`config.mk`:
```
export PLATFORM = asap7
export DESIGN_NAME = pipe_hazard_ctrl
export DESIGN_NICKNAME = d
export VERILOG_FILES = /design/src/rtl/pipe_hazard_ctrl.sv
export SDC_FILE = /design/constraint.sdc
export NUM_CORES = 1
export LEC_CHECK = 0
export BUFFER_PORTS_ARGS = -buffer_cell BUFx2_ASAP7_75t_R
export CAP_MARGIN = 10
export CORE_MARGIN = 2
export CORE_UTILIZATION = 35
export CORNER = TC
export DETAILED_ROUTE_END_ITERATION = 6
export HOLD_SLACK_MARGIN = 6.0
export PLACE_DENSITY = 0.7
export SYNTH_ARGS = -nofsm -noshare
export SYNTH_HDL_FRONTEND = slang
export SYNTH_SLANG_ARGS = --single-unit
```
`constraint.sdc`:
```
# times in ps, capacitances in fF
create_clock -name clk -period 300 [get_ports clk]
set_input_delay 30 -clock clk [delete_from_list [all_inputs] [get_ports clk]]
set_output_delay 30 -clock clk [all_outputs]
set_load 3 [all_outputs]
```
`src/rtl/pipe_hazard_ctrl.sv`:
```
`default_nettype none
// ============================================================================
// Module   : pipe_hazard_ctrl
// Brief    : Front-end pipeline sequencer: load-use bubbles, jump flushes,
//            memory freeze, and saturating stall/flush event counters.
// Revision : 1.0  initial release
// ============================================================================
module pipe_hazard_ctrl #(
    parameter int REG_W        = 6,
    parameter int LOAD_STALL   = 1,
    parameter int FLUSH_CYCLES = 2,
    parameter int CNT_W        = 16
) (
    input  logic             clk,
    input  logic             reset,
    input  logic             dec_valid,
    input  logic [REG_W-1:0] dec_selA,
    input  logic [REG_W-2:0] dec_selB,
    input  logic             dec_uses_a,
    input  logic             dec_uses_b,
    input  logic             ex_valid,
    input  logic             ex_is_load,
    input  logic [REG_W-1:0] ex_selOut,
    input  logic             jmp_taken,
    input  logic             mem_busy,
    output logic             fetch_en,
    output logic             ifid_flush,
    output logic             decl_en,
    output logic             decl_flush,
    output logic             exl_en,
    output logic [1:0]       state_o,
    output logic [CNT_W-1:0] stall_cnt,
    output logic [CNT_W-1:0] flush_cnt
);

    typedef enum logic [1:0] {
        ST_RUN    = 2'd0,
        ST_LSTALL = 2'd1,
        ST_FLUSH  = 2'd2,
        ST_FREEZE = 2'd3
    } state_t;

    localparam logic [2:0]       C_LOAD_RC  = 3'(LOAD_STALL - 1);
    localparam logic [2:0]       C_FLUSH_RC = 3'(FLUSH_CYCLES - 1);
    localparam logic [CNT_W-1:0] C_CNT_MAX  = '1;

    state_t           r_state;
    state_t           r_resume;
    logic [2:0]       r_rc;
    logic [CNT_W-1:0] r_stall_cnt;
    logic [CNT_W-1:0] r_flush_cnt;

    logic [REG_W-1:0] w_sel_b_ext;
    logic             w_hz;
    logic             w_stall_inc;
    logic             w_flush_inc;

    assign w_sel_b_ext = {1'b0, dec_selB};

    // Register 0 is hard-wired, so a load targeting it never creates a dependency.
    assign w_hz = dec_valid && ex_valid && ex_is_load && (ex_selOut != '0) &&
                  ((dec_uses_a && (dec_selA == ex_selOut)) ||
                   (dec_uses_b && (w_sel_b_ext == ex_selOut)));

    always_comb begin
        fetch_en    = 1'b0;
        ifid_flush  = 1'b0;
        decl_en     = 1'b0;
        decl_flush  = 1'b0;
        exl_en      = 1'b0;
        w_stall_inc = 1'b0;
        w_flush_inc = 1'b0;
        if (reset) begin
            ifid_flush = 1'b1;
            decl_flush = 1'b1;
        end else if (mem_busy) begin
            w_stall_inc = 1'b1;
        end else if (jmp_taken) begin
            fetch_en    = 1'b1;
            ifid_flush  = 1'b1;
            decl_flush  = 1'b1;
            exl_en      = 1'b1;
            w_flush_inc = 1'b1;
        end else begin
            case (r_state)
                ST_FLUSH: begin
                    fetch_en   = 1'b1;
                    decl_flush = 1'b1;
                    exl_en     = 1'b1;
                end
                ST_LSTALL: begin
                    decl_flush  = 1'b1;
                    exl_en      = 1'b1;
                    w_stall_inc = 1'b1;
                end
                ST_RUN: begin
                    if (w_hz) begin
                        decl_flush  = 1'b1;
                        exl_en      = 1'b1;
                        w_stall_inc = 1'b1;
                    end else begin
                        fetch_en = 1'b1;
                        decl_en  = 1'b1;
                        exl_en   = 1'b1;
                    end
                end
                default: ; // freeze exit cycle: pipeline stays parked one more cycle
            endcase
        end
    end

    always_ff @(posedge clk) begin
        if (reset) begin
            r_state     <= ST_RUN;
            r_resume    <= ST_RUN;
            r_rc        <= 3'd0;
            r_stall_cnt <= '0;
            r_flush_cnt <= '0;
        end else begin
            if (w_stall_inc && (r_stall_cnt != C_CNT_MAX))
                r_stall_cnt <= r_stall_cnt + CNT_W'(1);
            if (w_flush_inc && (r_flush_cnt != C_CNT_MAX))
                r_flush_cnt <= r_flush_cnt + CNT_W'(1);

            if (mem_busy) begin
                // Only the first frozen cycle captures where to resume.
                if (r_state != ST_FREEZE)
                    r_resume <= r_state;
                r_state <= ST_FREEZE;
            end else if (jmp_taken) begin
                if (FLUSH_CYCLES > 1) begin
                    r_state <= ST_FLUSH;
                    r_rc    <= C_FLUSH_RC;
                end else begin
                    r_state <= ST_RUN;
                    r_rc    <= 3'd0;
                end
            end else begin
                case (r_state)
                    ST_FREEZE: r_state <= r_resume;
                    ST_FLUSH, ST_LSTALL: begin
                        r_rc <= r_rc - 3'd1;
                        if (r_rc <= 3'd1)
                            r_state <= ST_RUN;
                    end
                    default: begin
                        if (w_hz && (LOAD_STALL > 1)) begin
                            r_state <= ST_LSTALL;
                            r_rc    <= C_LOAD_RC;
                        end
                    end
                endcase
            end
        end
    end

    assign state_o   = r_state;
    assign stall_cnt = r_stall_cnt;
    assign flush_cnt = r_flush_cnt;

endmodule
`default_nettype wire
```
==> summary.txt, run 1 <==
Pwr
  – Cell Int Power: 222 uW
  – Clock power share: 0.299
  – Leakage: between 0.04 and 0.05 uW
  – Total design power: 305 uW
  – VDD IR max: 1990 uV
  – Seq pwr share: 0.520
  – Sw Pwr: a little over 80 uW
  – Pwr Density: around 6900 nW/um^2
  – Net Sw Frac: 0.270
  – Comb pwr share: 0.181

Cells and area
  – Share of cells above drive strength 1: 0.464
  – Most frequent cells in the layout: BUFx2, INVx1, DFFHQNx1, BUFx3, XNOR2x2
  – Filler instances: 513
  – Layout net count: 398
  – Antenna Diode Count: 0
  – Final non-filler cell total: 445
  – Area grow syn2layout: 28.3%
  – Most common cell after layout, fill and taps aside: BUFx2

Floorplan
  – I/O pin count: 65
  – Die area: 193 um^2
  – Initial Util: 0.359
  – Die Span X: roughly 14 um
  – Die Y: 13.9 um
  – Area of the core: between 90 and 100 um^2
  – Site Rows: 36

Route
  – Wire per inst: 1.74 um
  – Vias per inst: 6.12
  – M2 Wirelength: ~300 um
  – Initial DRC Count: 32
  – Routed Antenna Nets: 0
  – DRT Pass-1 Iters: 2
  – DRC: 0
  – WL final: 774 um
  – Vias: approximately 2700
  – Routed M4 length: 90 um
  – WL M3: 357 um

STA
  – Final period util: 0.972
  – Final min period: 292 ps
  – Worst Max-Slew Pin Slew: 82.3 ps
  – FMAX: 3430 MHz
  – Normalized max-slew margin: 0.743
  – RSZ-0062 raised after global routing: false
  – Setup Viol. Count Final: 0
  – Slew Viols, Final: 0
  – Hold Vio Cnt, Final: 0
  – Worst setup margin: 8.44 ps
  – Skew final: 5.19 ps

Clock network
  – Clock sink count: 39
  – Clk buf depth: 2
  – Worst-skew pair later-pin latency: around 54 ps
  – Root Buffer: BUFx2
  – CTS tree: built
  – Post-CTS Resized: 0
  – H-tree levels: 2
  – TritonCTS Buffers: 5
  – Clock transition at the registers of the reported paths: 37 ps

GRT
  – Total GRT Usage: 0.0481
  – First-pass GRT wire length: between 1 and 1.5 mm
  – Largest net degree at the start of global routing: 31
  – Number of global-route vias before repair: 2583
  – Grt total ovfl: 0

Worst setup path
  – CP endpoint: flush_cnt[12]
  – R2r endpoint: flush_cnt[12]
  – Reg2Reg Depth: 6
  – FF-to-FF Start: flush_cnt[4]
  – Crit path launch: flush_cnt[4]
  – CP Max Fanout: 3
  – Crit path capture type: register
  – Setup crit start kind: register
  – Worst Path Required: 344 ps
  – Critical path type: register to register
  – Critical path arrival: 335 ps
  – R2R setup slack: 8 ps

Placed design
  – Gpl congestion: 0.533
  – Detail Placement HPWL: around 630 um
  – Port bufs: 64
  – Dpl cells: approximately 430
  – Pre-CTS WS: 9.36 ps

Synthesis
  – Mean Syn Cell Area: 0.123 um^2
  – Synth Net Count: 304
  – Synth warn: 1
  – Mapped Area: 34.2 um^2
  – Post-Syn Instances: 278
  – Flops & latches, synth: 39
  – Unique masters post-synth: 35
  – Sequential-to-total area share from yosys stat: 0.332

Outcome
  – Status: completed

Worst hold path
  – Worst Hold Class: input pin to register
  – Worst hold stages: 3

Flow run
  – Number of max-cap violations: 0
-- layout make-up --
cell class / count / area [um^2] / area share
Sequential cell: 39 / 11.4 / 0.259
Clock buffer: 7 / 0.685 / 0.0156
Multi-Input combinational cell: 181 / 19.9 / 0.453
Tap cell: 72 / 2.10 / 0.0478
Clock inverter: 1 / 0.0729 / 0.00166
Inverter: 45 / 1.97 / 0.0448
Timing Repair Buffer: 100 / 7.86 / 0.179
-- state kept, by name, indices dropped and copies added (netlist names) --
register   count
flush_cnt     16
stall_cnt     16
r_rc           3
r_resume       2
state_o        2
-- Yosys cell counts (all sizes together) --
| library cell | number | share of area |
|---|---|---|
| NOR2 | 14 | 0.036 |
| NAND3 | 1 | 0.0085 |
| AOI211 | 4 | 0.020 |
| DFFHQN | 39 | 0.33 |
| AO32 | 2 | 0.0068 |
| AO221 | 3 | 0.013 |
| AOI21 | 8 | 0.027 |
| AO21 | 9 | 0.023 |
| BUF | 13 | 0.030 |
| OR3 | 14 | 0.036 |
| OR4 | 17 | 0.052 |
| NOR3 | 2 | 0.0094 |
| XNOR2 | 17 | 0.080 |
| OA21 | 12 | 0.036 |
| AO31 | 1 | 0.0068 |
| OR2 | 10 | 0.026 |
| OA211 | 7 | 0.024 |
| NAND2 | 12 | 0.032 |
| AND2 | 9 | 0.025 |
| OAI21 | 9 | 0.031 |
| OR5 | 4 | 0.014 |
| AOI22 | 1 | 0.0043 |
| AND5 | 2 | 0.0068 |
| AND4 | 5 | 0.015 |
| INV | 45 | 0.057 |
| XOR2 | 1 | 0.0047 |
| AND3 | 17 | 0.045 |
-- per-layer routing --
layer,up-vias,GRT usage,share of wire
M7,-,0,0
M6,0,0,0
M5,0,0.00977,0.025
M4,30,0.0305,0.12
M3,150,0.0923,0.46
M2,1408,0.103,0.40
M1,1136,-,-
-- what timing repair did --
| item | in CTS | in global routing |
|---|---|---|
| setup endpoints to repair | 0 | 2 |
| hold buffers | 1 | 0 |
| setup buffers | 0 | 2 |
| endpoints found under the hold margin | 1 | 0 |
-- worst min-delay path by stage --
stage / endpoint / slack (ps) / from
after global placement: stall_cnt[15] / 67 / stall_cnt[15]
after detailed placement: state_o[0] / 68 / mem_busy
after floorplan: state_o[0] / 42 / jmp_taken
after global routing: state_o[0] / 6 / jmp_taken
final: state_o[0] / 8 / jmp_taken
after CTS: state_o[0] / 7 / jmp_taken
-- power groups by stage --
stage / logic [uW] / registers, uW / clock network, uW
finish: 55.3 / 158 / 91.1
global route: 58.2 / 159 / 96.7
CTS: 55.7 / 158 / 92.1
detailed placement: 55.4 / 165 / 0
global placement: 55.0 / 165 / 0
floorplan: 39.8 / 166 / 0
-- worst max-delay path, stage by stage (launching register included) --
cell      delay (ps)
DFFHQNx1          60
OR5x1             56
OR5x2             66
NAND3x2           25
OR4x2             25
OR2x2             21
AND3x2            27
-- cells by family after synthesis --
group / synth area share
xor gates and xnor gates: 0.0847
buffers and inverters: 0.0873
AOI/OAI and AO/OA: 0.192
and+or+nand+nor: 0.304
DFF: 0.332
-- per-stage QoR --
stage | hold WS (ps) | util | TNS [ps] | cell area [um^2]
floorplan | 42.4 | - | -41.2 | 34.3
global route | 6.30 | 0.460 | 0 | 43.9
finish | 7.54 | 0.460 | 0 | 43.9
CTS | 7.34 | 0.458 | 0 | 43.8
detailed placement | 68.4 | 0.449 | 0 | 42.9
global placement | 66.7 | 0.449 | 0 | 42.9
Note: power is estimated with default switching activity, not from simulation.
==> inputs of run 2 (changes only) <==
--- a/config.mk
+++ b/config.mk
@@ -12,7 +12,7 @@
 export CORNER = TC
 export DETAILED_ROUTE_END_ITERATION = 6
 export HOLD_SLACK_MARGIN = 6.0
-export PLACE_DENSITY = 0.7
+export PLACE_DENSITY = 0.67
 export SYNTH_ARGS = -nofsm -noshare
 export SYNTH_HDL_FRONTEND = slang
 export SYNTH_SLANG_ARGS = --single-unit
==> constraint.sdc (replaced) <==
# times in ps, capacitances in fF
create_clock -name clk -period 275 [get_ports clk]
set_input_delay 27.5 -clock clk [delete_from_list [all_inputs] [get_ports clk]]
set_output_delay 27.5 -clock clk [all_outputs]
set_load 3 [all_outputs]
==> summary.txt, run 2 (same netlist as run 1, synthesis figures left out) <==
STA
  – FMAX: 3400 MHz (was 3430 MHz)
  – Final period util: 1.07 (was 0.972)
  – Setup Viol. Count Final: 14 (was 0)
  – Normalized max-slew margin: 0.743 (about the same)
  – Final min period: 294 ps (was 292 ps)
  – Skew final: 7.02 ps (was 5.19 ps)
  – Hold Vio Cnt, Final: 0 (unchanged)
  – RSZ-0062 raised after global routing: true (was false)
  – Setup TNS: -149 ps (was 0 ps)
  – Slew Viols, Final: 0 (unchanged)
  – Worst setup margin: -19.5 ps (was 8.44 ps)
  – Worst Max-Slew Pin Slew: 82.2 ps (was 82.3 ps)

Route
  – Routed M4 length: 86 um (was 90 um)
  – Wire per inst: 1.70 um (was 1.74 um)
  – WL final: 822 um (was 774 um)
  – M2 Wirelength: 329 um (was 306 um)
  – Routed Antenna Nets: 0 (unchanged)
  – WL M3: 382 um (was 357 um)
  – Vias per inst: 6.01 (was 6.12)
  – Vias: 2911 (was 2724)
  – Initial DRC Count: 32 (unchanged)
  – DRC: 0 (unchanged)
  – DRT Pass-1 Iters: 3 (was 2)

Clock network
  – TritonCTS Buffers: 5 (unchanged)
  – Root Buffer: BUFx2 (unchanged)
  – Clk buf depth: 2 (unchanged)
  – Worst-skew pair later-pin latency: 55 ps (was 54 ps)
  – Clock transition at the registers of the reported paths: 37 ps (about the same)
  – Clock sink count: 39 (unchanged)
  – H-tree levels: 2 (unchanged)
  – CTS tree: built (unchanged)

Pwr
  – Leakage: 0.0516 uW (was 0.0429 uW)
  – Net Sw Frac: 0.270 (about the same)
  – Clock power share: 0.295 (was 0.299)
  – Cell Int Power: 246 uW (was 222 uW)
  – Comb pwr share: 0.193 (was 0.181)
  – VDD IR max: 2090 uV (was 1990 uV)
  – Sw Pwr: 91.2 uW (was 82.4 uW)
  – Pwr Density: 7010 nW/um^2 (was 6940 nW/um^2)
  – Seq pwr share: 0.513 (was 0.520)

Worst hold path
  – Worst hold stages: 4 (was 3)
  – WHS Endpoint: state_o[0] (unchanged)
  – Hold_sp: mem_busy (was jmp_taken)
  – Worst Hold Class: input pin to register (unchanged)

Floorplan
  – Site Rows: 36 (unchanged)
  – Area of the core: 95.5 um^2 (unchanged)
  – Die area: 193 um^2 (unchanged)
  – Die Y: 13.9 um (unchanged)
  – Initial Util: 0.359 (unchanged)
  – Die Span X: 13.9 um (unchanged)
  – I/O pin count: 65 (unchanged)

Cells and area
  – Final non-filler cell total: 484 (was 445)
  – Area grow syn2layout: 40.6% (was 28.3%)
  – Share of cells above drive strength 1: 0.524 (was 0.464)
  – Final Util: 0.504 (was 0.460)
  – Most common cell after layout, fill and taps aside: BUFx2 (unchanged)
  – Antenna Diode Count: 0 (unchanged)
  – Most frequent cells in the layout: BUFx2, BUFx3, INVx1, DFFHQNx1, XNOR2x2 (was BUFx2, INVx1, DFFHQNx1, BUFx3, XNOR2x2)
  – Layout net count: 437 (was 398)

GRT
  – Number of global-route vias before repair: 2886 (was 2583)
  – Total GRT Usage: 0.0518 (was 0.0481)
  – First-pass GRT wire length: 1.34 mm (was 1.24 mm)
  – Grt total ovfl: 0 (unchanged)
  – Largest net degree at the start of global routing: 31 (unchanged)

Worst setup path
  – Critical path arrival: 338 ps (was 335 ps)
  – Crit path capture type: register (unchanged)
  – R2R setup slack: -19 ps (was 8 ps)
  – Reg2Reg Depth: 6 (unchanged)
  – R2r endpoint: flush_cnt[12] (unchanged)
  – Worst Path Required: 318 ps (was 344 ps)
  – CP Max Fanout: 4 (was 3)
  – Critical path type: register to register (unchanged)
  – FF-to-FF Start: flush_cnt[3] (was flush_cnt[4])
  – Setup crit start kind: register (unchanged)

Placed design
  – Detail Placement HPWL: 647 um (was 634 um)
  – Pre-CTS WS: -21.0 ps (was 9.36 ps)
  – Port bufs: 64 (unchanged)
  – Gpl congestion: 0.536 (was 0.533)
  – Dpl cells: 451 (was 434)

Outcome
  – Status: finished, violations left (was completed)
  – Failing checks: setup timing

Flow run
  – Number of max-cap violations: 0 (unchanged)
-- run 2: changes by cell type in the layout (fill, tap and decap cells not counted), moves of 2 or more --
cell	previous run	this run
NOR2x1	14	12
BUFx6f	1	8
BUFx2	70	68
NOR2x2	0	2
BUFx3	34	67
-- run 2: power groups by stage --
stage	combinational (uW)	clock (uW)	sequential, uW
after detailed placement	61.1	0	181
after CTS	64.3	101	173
after global placement	60.7	0	181
after floorplan	43.5	0	181
final	65.0	99.5	173
after global routing	68.3	106	173
-- run 2: what timing repair did --
| item | in CTS | in global routing |
|---|---|---|
| setup endpoints to repair | 24 | 22 |
| hold endpoints to repair | 1 | 0 |
| hold buffers | 1 | 0 |
| gates resized for setup | 4 | 7 |
| pin swaps | 15 | 12 |
| cloned | 1 | 0 |
| setup buffers | 16 | 7 |
-- run 2: worst max-delay path by stage --
stage | to | cells after the start | from | slack [ps]
6_report | flush_cnt[12] | 6 | flush_cnt[3] | -19
5_1_grt | flush_cnt[12] | 6 | flush_cnt[4] | -25
4_1_cts | flush_cnt[12] | 6 | flush_cnt[3] | -20
3_5_place_dp | flush_cnt[12] | 6 | flush_cnt[3] | -21
3_3_place_gp | flush_cnt[12] | 6 | flush_cnt[4] | -19
2_1_floorplan | flush_cnt[12] | 7 | flush_cnt[0] | -42
-- run 2: critical path, stage by stage (launching register included) --
cell	delay, ps
DFFHQNx1	59
OR5x1	61
OR5x2	68
NAND3x2	26
OR4x2	24
OR2x2	20
AND3x2	27
-- run 2: stage by stage --
step | power (uW) | area [um^2] | hold slack (ps)
final | 338 | 48.1 | 10.8
after CTS | 338 | 47.3 | 9.19
after detailed placement | 242 | 44.4 | 68.3
after global routing | 347 | 48.1 | 8.31
after global placement | 241 | 44.4 | 67.3
after floorplan | 224 | 34.3 | 39.9
-- run 2: layout make-up --
cell class	count	area, um^2
Clock inverter	1	0.0729
Multi-Input combinational cell	182	20.3
Tap cell	72	2.10
Fill cell	508	47.4
Timing Repair Buffer	138	11.6
Clock buffer	7	0.685
Inverter	45	1.98
Sequential cell	39	11.4
-- run 2: per-layer routing --
metal / up-vias / track usage / share of wire
M1: 1216 / - / -
M2: 1529 / 0.108 / 0.40
M3: 140 / 0.104 / 0.46
M4: 26 / 0.0272 / 0.10
M5: 0 / 0.0141 / 0.027
M6: 0 / 0 / 0
M7: - / 0 / 0
==> inputs of run 3 (changes only) <==
--- a/config.mk
+++ b/config.mk
@@ -5,6 +5,7 @@
 export SDC_FILE = /design/constraint.sdc
 export NUM_CORES = 1
 export LEC_CHECK = 0
+export ABC_AREA = 1
 export BUFFER_PORTS_ARGS = -buffer_cell BUFx2_ASAP7_75t_R
 export CAP_MARGIN = 10
 export CORE_MARGIN = 2
==> summary.txt, run 3 <==
Placed design
  – Detail Placement HPWL: 652 um (was 647 um)
  – Gpl congestion: 0.516 (was 0.536)
  – Port bufs: 64 (unchanged)
  – Dpl cells: 472 (was 451)

Synthesis
  – Flops & latches, synth: 39 (unchanged)
  – Async SR Flop Fraction: 0 (unchanged)
  – Synth warn: 1 (unchanged)
  – Mean Syn Cell Area: 0.125 um^2 (was 0.123 um^2)
  – Sequential-to-total area share from yosys stat: 0.294 (was 0.332)
  – Synth Net Count: 335 (was 304)
  – Most used standard cell by instance count after synthesis: INVx1 (unchanged)
  – Top cells by count, synth: INVx1, DFFHQNx1, AOI21x1, NAND2x1 (was INVx1, DFFHQNx1, XNOR2x2, OR4x1)
  – Synth top area cells: DFFHQNx1, AOI21x1, OAI21x1, NAND2x1, NOR2x1 (was DFFHQNx1, XNOR2x2, INVx1, OR4x1, AND3x1)
  – Ys flop type: DFFHQNx1 (unchanged)
  – Mapped Area: 38.6 um^2 (was 34.2 um^2)
  – Synth area leader: DFFHQNx1 (unchanged)
  – Post-synth top area share: 0.294 (was 0.332)
  – Unique masters post-synth: 29 (was 35)
  – Post-Syn Instances: 309 (was 278)

Cells and area
  – Footprint of the multi-input gates: 24.2 um^2 (was 20.3 um^2)
  – Antenna Diode Count: 0 (unchanged)
  – Most frequent cells in the layout: BUFx2, INVx1, BUFx3, DFFHQNx1, AOI21x1 (was BUFx2, BUFx3, INVx1, DFFHQNx1, XNOR2x2)
  – FF/Latch Area: 11.4 um^2 (unchanged)
  – Share of cells above drive strength 1: 0.450 (was 0.524)
  – Layout net count: 448 (was 437)
  – Final non-filler cell total: 498 (was 484)
  – Final Util: 0.476 (was 0.504)
  – Filler instances: 554 (was 508)
  – Most common cell after layout, fill and taps aside: BUFx2 (unchanged)
  – Area grow syn2layout: 31.7% (was 40.6%)

STA
  – FMAX: 3520 MHz (was 3400 MHz)
  – Hold Vio Cnt, Final: 0 (unchanged)
  – Slew Viols, Final: 0 (unchanged)
  – Worst setup margin: -8.72 ps (was -19.5 ps)
  – RSZ-0062 raised after global routing: true (unchanged)
  – Final period util: 1.03 (was 1.07)
  – Setup Viol. Count Final: 16 (was 14)
  – Normalized max-slew margin: 0.797 (was 0.743)
  – Final min period: 284 ps (was 294 ps)
  – Worst Max-Slew Pin Slew: 65.0 ps (was 82.2 ps)
  – Skew final: 4.75 ps (was 7.02 ps)

Worst hold path
  – Worst Hold Class: input pin to register (unchanged)
  – Worst hold stages: 3 (was 4)

Clock network
  – Clk buf depth: 2 (unchanged)
  – Clock sink count: 39 (unchanged)
  – Root Buffer: BUFx2 (unchanged)
  – Worst-skew pair later-pin latency: 54 ps (was 55 ps)
  – CTS tree: built (unchanged)
  – TritonCTS Buffers: 5 (unchanged)
  – H-tree levels: 2 (unchanged)
  – Clock transition at the registers of the reported paths: 35 ps (was 37 ps)

Route
  – M2 Wirelength: 301 um (was 329 um)
  – Wire per inst: 1.63 um (was 1.70 um)
  – Vias per inst: 5.83 (was 6.01)
  – WL M3: 410 um (was 382 um)
  – DRC: 0 (unchanged)
  – DRT Pass-1 Iters: 2 (was 3)
  – Initial DRC Count: 39 (was 32)
  – WL final: 811 um (was 822 um)
  – Routed Antenna Nets: 0 (unchanged)
  – Routed M4 length: 47 um (was 86 um)
  – Vias: 2903 (was 2911)

Floorplan
  – Initial Util: 0.361 (was 0.359)
  – I/O pin count: 65 (unchanged)
  – Site Rows: 38 (was 36)
  – Area of the core: 107 um^2 (was 95.5 um^2)
  – Die area: 210 um^2 (was 193 um^2)
  – Die Y: 14.5 um (was 13.9 um)
  – Die Span X: 14.5 um (was 13.9 um)

Worst setup path
  – Worst path cell trace: NOR2x1 -> AND3x4 -> NAND2x2 -> NOR2x2 -> NAND3x1 -> INVx2 -> AOI21x1 -> BUFx3 -> BUFx6f -> AOI21x1 -> AOI211x1 (was OR5x1 -> OR5x2 -> NAND3x2 -> OR4x2 -> OR2x2 -> AND3x2)
  – CP peak stage delay: 62 ps (was 68 ps)
  – Crit path capture type: register (unchanged)
  – Critical path type: register to register (unchanged)
  – R2R setup slack: -9 ps (was -19 ps)
  – Critical path's slowest cell: DFFHQNx1 (was OR5x2)
  – Critical path arrival: 324 ps (was 338 ps)
  – CP Max Fanout: 6 (was 4)
  – Crit path top cell by count: AOI21x1
  – Setup crit start kind: register (unchanged)
  – Worst Path Required: 315 ps (was 318 ps)
  – Reg2Reg Depth: 11 (was 6)

Outcome
  – Failing checks: setup timing (unchanged)
  – Status: finished, violations left (unchanged)

Pwr
  – VDD IR max: 3140 uV (was 2090 uV)
  – Leakage: 0.0483 uW (was 0.0516 uW)
  – Pwr Density: 7050 nW/um^2 (was 7010 nW/um^2)

GRT
  – First-pass GRT wire length: 1.30 mm (was 1.34 mm)
  – Grt total ovfl: 0 (unchanged)
  – Total GRT Usage: 0.0465 (was 0.0518)
  – Largest net degree at the start of global routing: 17 (was 31)
  – Number of global-route vias before repair: 2757 (was 2886)

Flow run
  – Number of max-cap violations: 0 (unchanged)
[run 3: cell families (layout without fill, tap and decap cells)]
kind of cell / count (synthesis) / in the layout / synth area share
compound gates: 84 / 84 / 0.257
simple gates: 96 / 96 / 0.256
buf+inv: 66 / 179 / 0.0925
xor+xnor: 24 / 24 / 0.0997
flops: 39 / 39 / 0.294
[run 3: stage by stage]
stage	hold slack, ps	setup slack [ps]	area [um^2]	total power, uW	TNS [ps]
2_1_floorplan	53.2	-62.1	39.0	244	-1125
3_3_place_gp	53.5	-3.74	47.9	265	-16.0
3_5_place_dp	53.4	-7.22	47.9	265	-48.0
4_1_cts	11.1	-5.73	49.7	359	-25.9
5_1_grt	10.1	-20.3	50.9	370	-377
6_report	13.1	-8.72	50.9	359	-74.5
[run 3: final timing paths]
kind           startpoint             to
max reg2reg  flush_cnt[0]  flush_cnt[10]
max          flush_cnt[0]  flush_cnt[10]
min              mem_busy    r_resume[1]
min reg2reg  stall_cnt[3]   stall_cnt[3]
[run 3: cell type report]
class                           instances  share of cell area
Multi-Input combinational cell        204               0.476
Sequential cell                        39               0.224
Timing Repair Buffer                  118               0.195
Inverter                               54              0.0484
Tap cell                               76              0.0436
Clock buffer                            7              0.0135
[run 3: metal layers]
layer  global-route usage  part of all wire
M2                 0.0961              0.37
M3                 0.0945              0.51
M4                 0.0136             0.058
M5                 0.0216             0.063
M6                      0                 0
M7                      0                 0
[run 3: report_power, final]
group / leakage, uW / internal [uW] / total (uW) / switching, uW
Combinational: 0.0389 / 41.0 / 88.4 / 47.4
Clock: 0.000784 / 40.3 / 94.5 / 54.2
Sequential: 0.00860 / 172 / 176 / 3.47
Total: 0.0483 / 253 / 359 / 105
[run 3: critical path: cells and delay by family, from the launching register on]
family                 cells  cell delay, ps
buffers and inverters      3              55
AND/OR/NAND/NOR            5             106
AO/OA/AOI/OAI              3              45
flip-flops                 1              62
[run 3: timing repair]
action,4_1_cts,5_1_grt
pin swaps,5,13
setup endpoints to repair,23,32
cloned,0,1
gates resized for setup,2,11
endpoints found under the hold margin,2,0
hold buffers,3,0
setup buffers,9,6
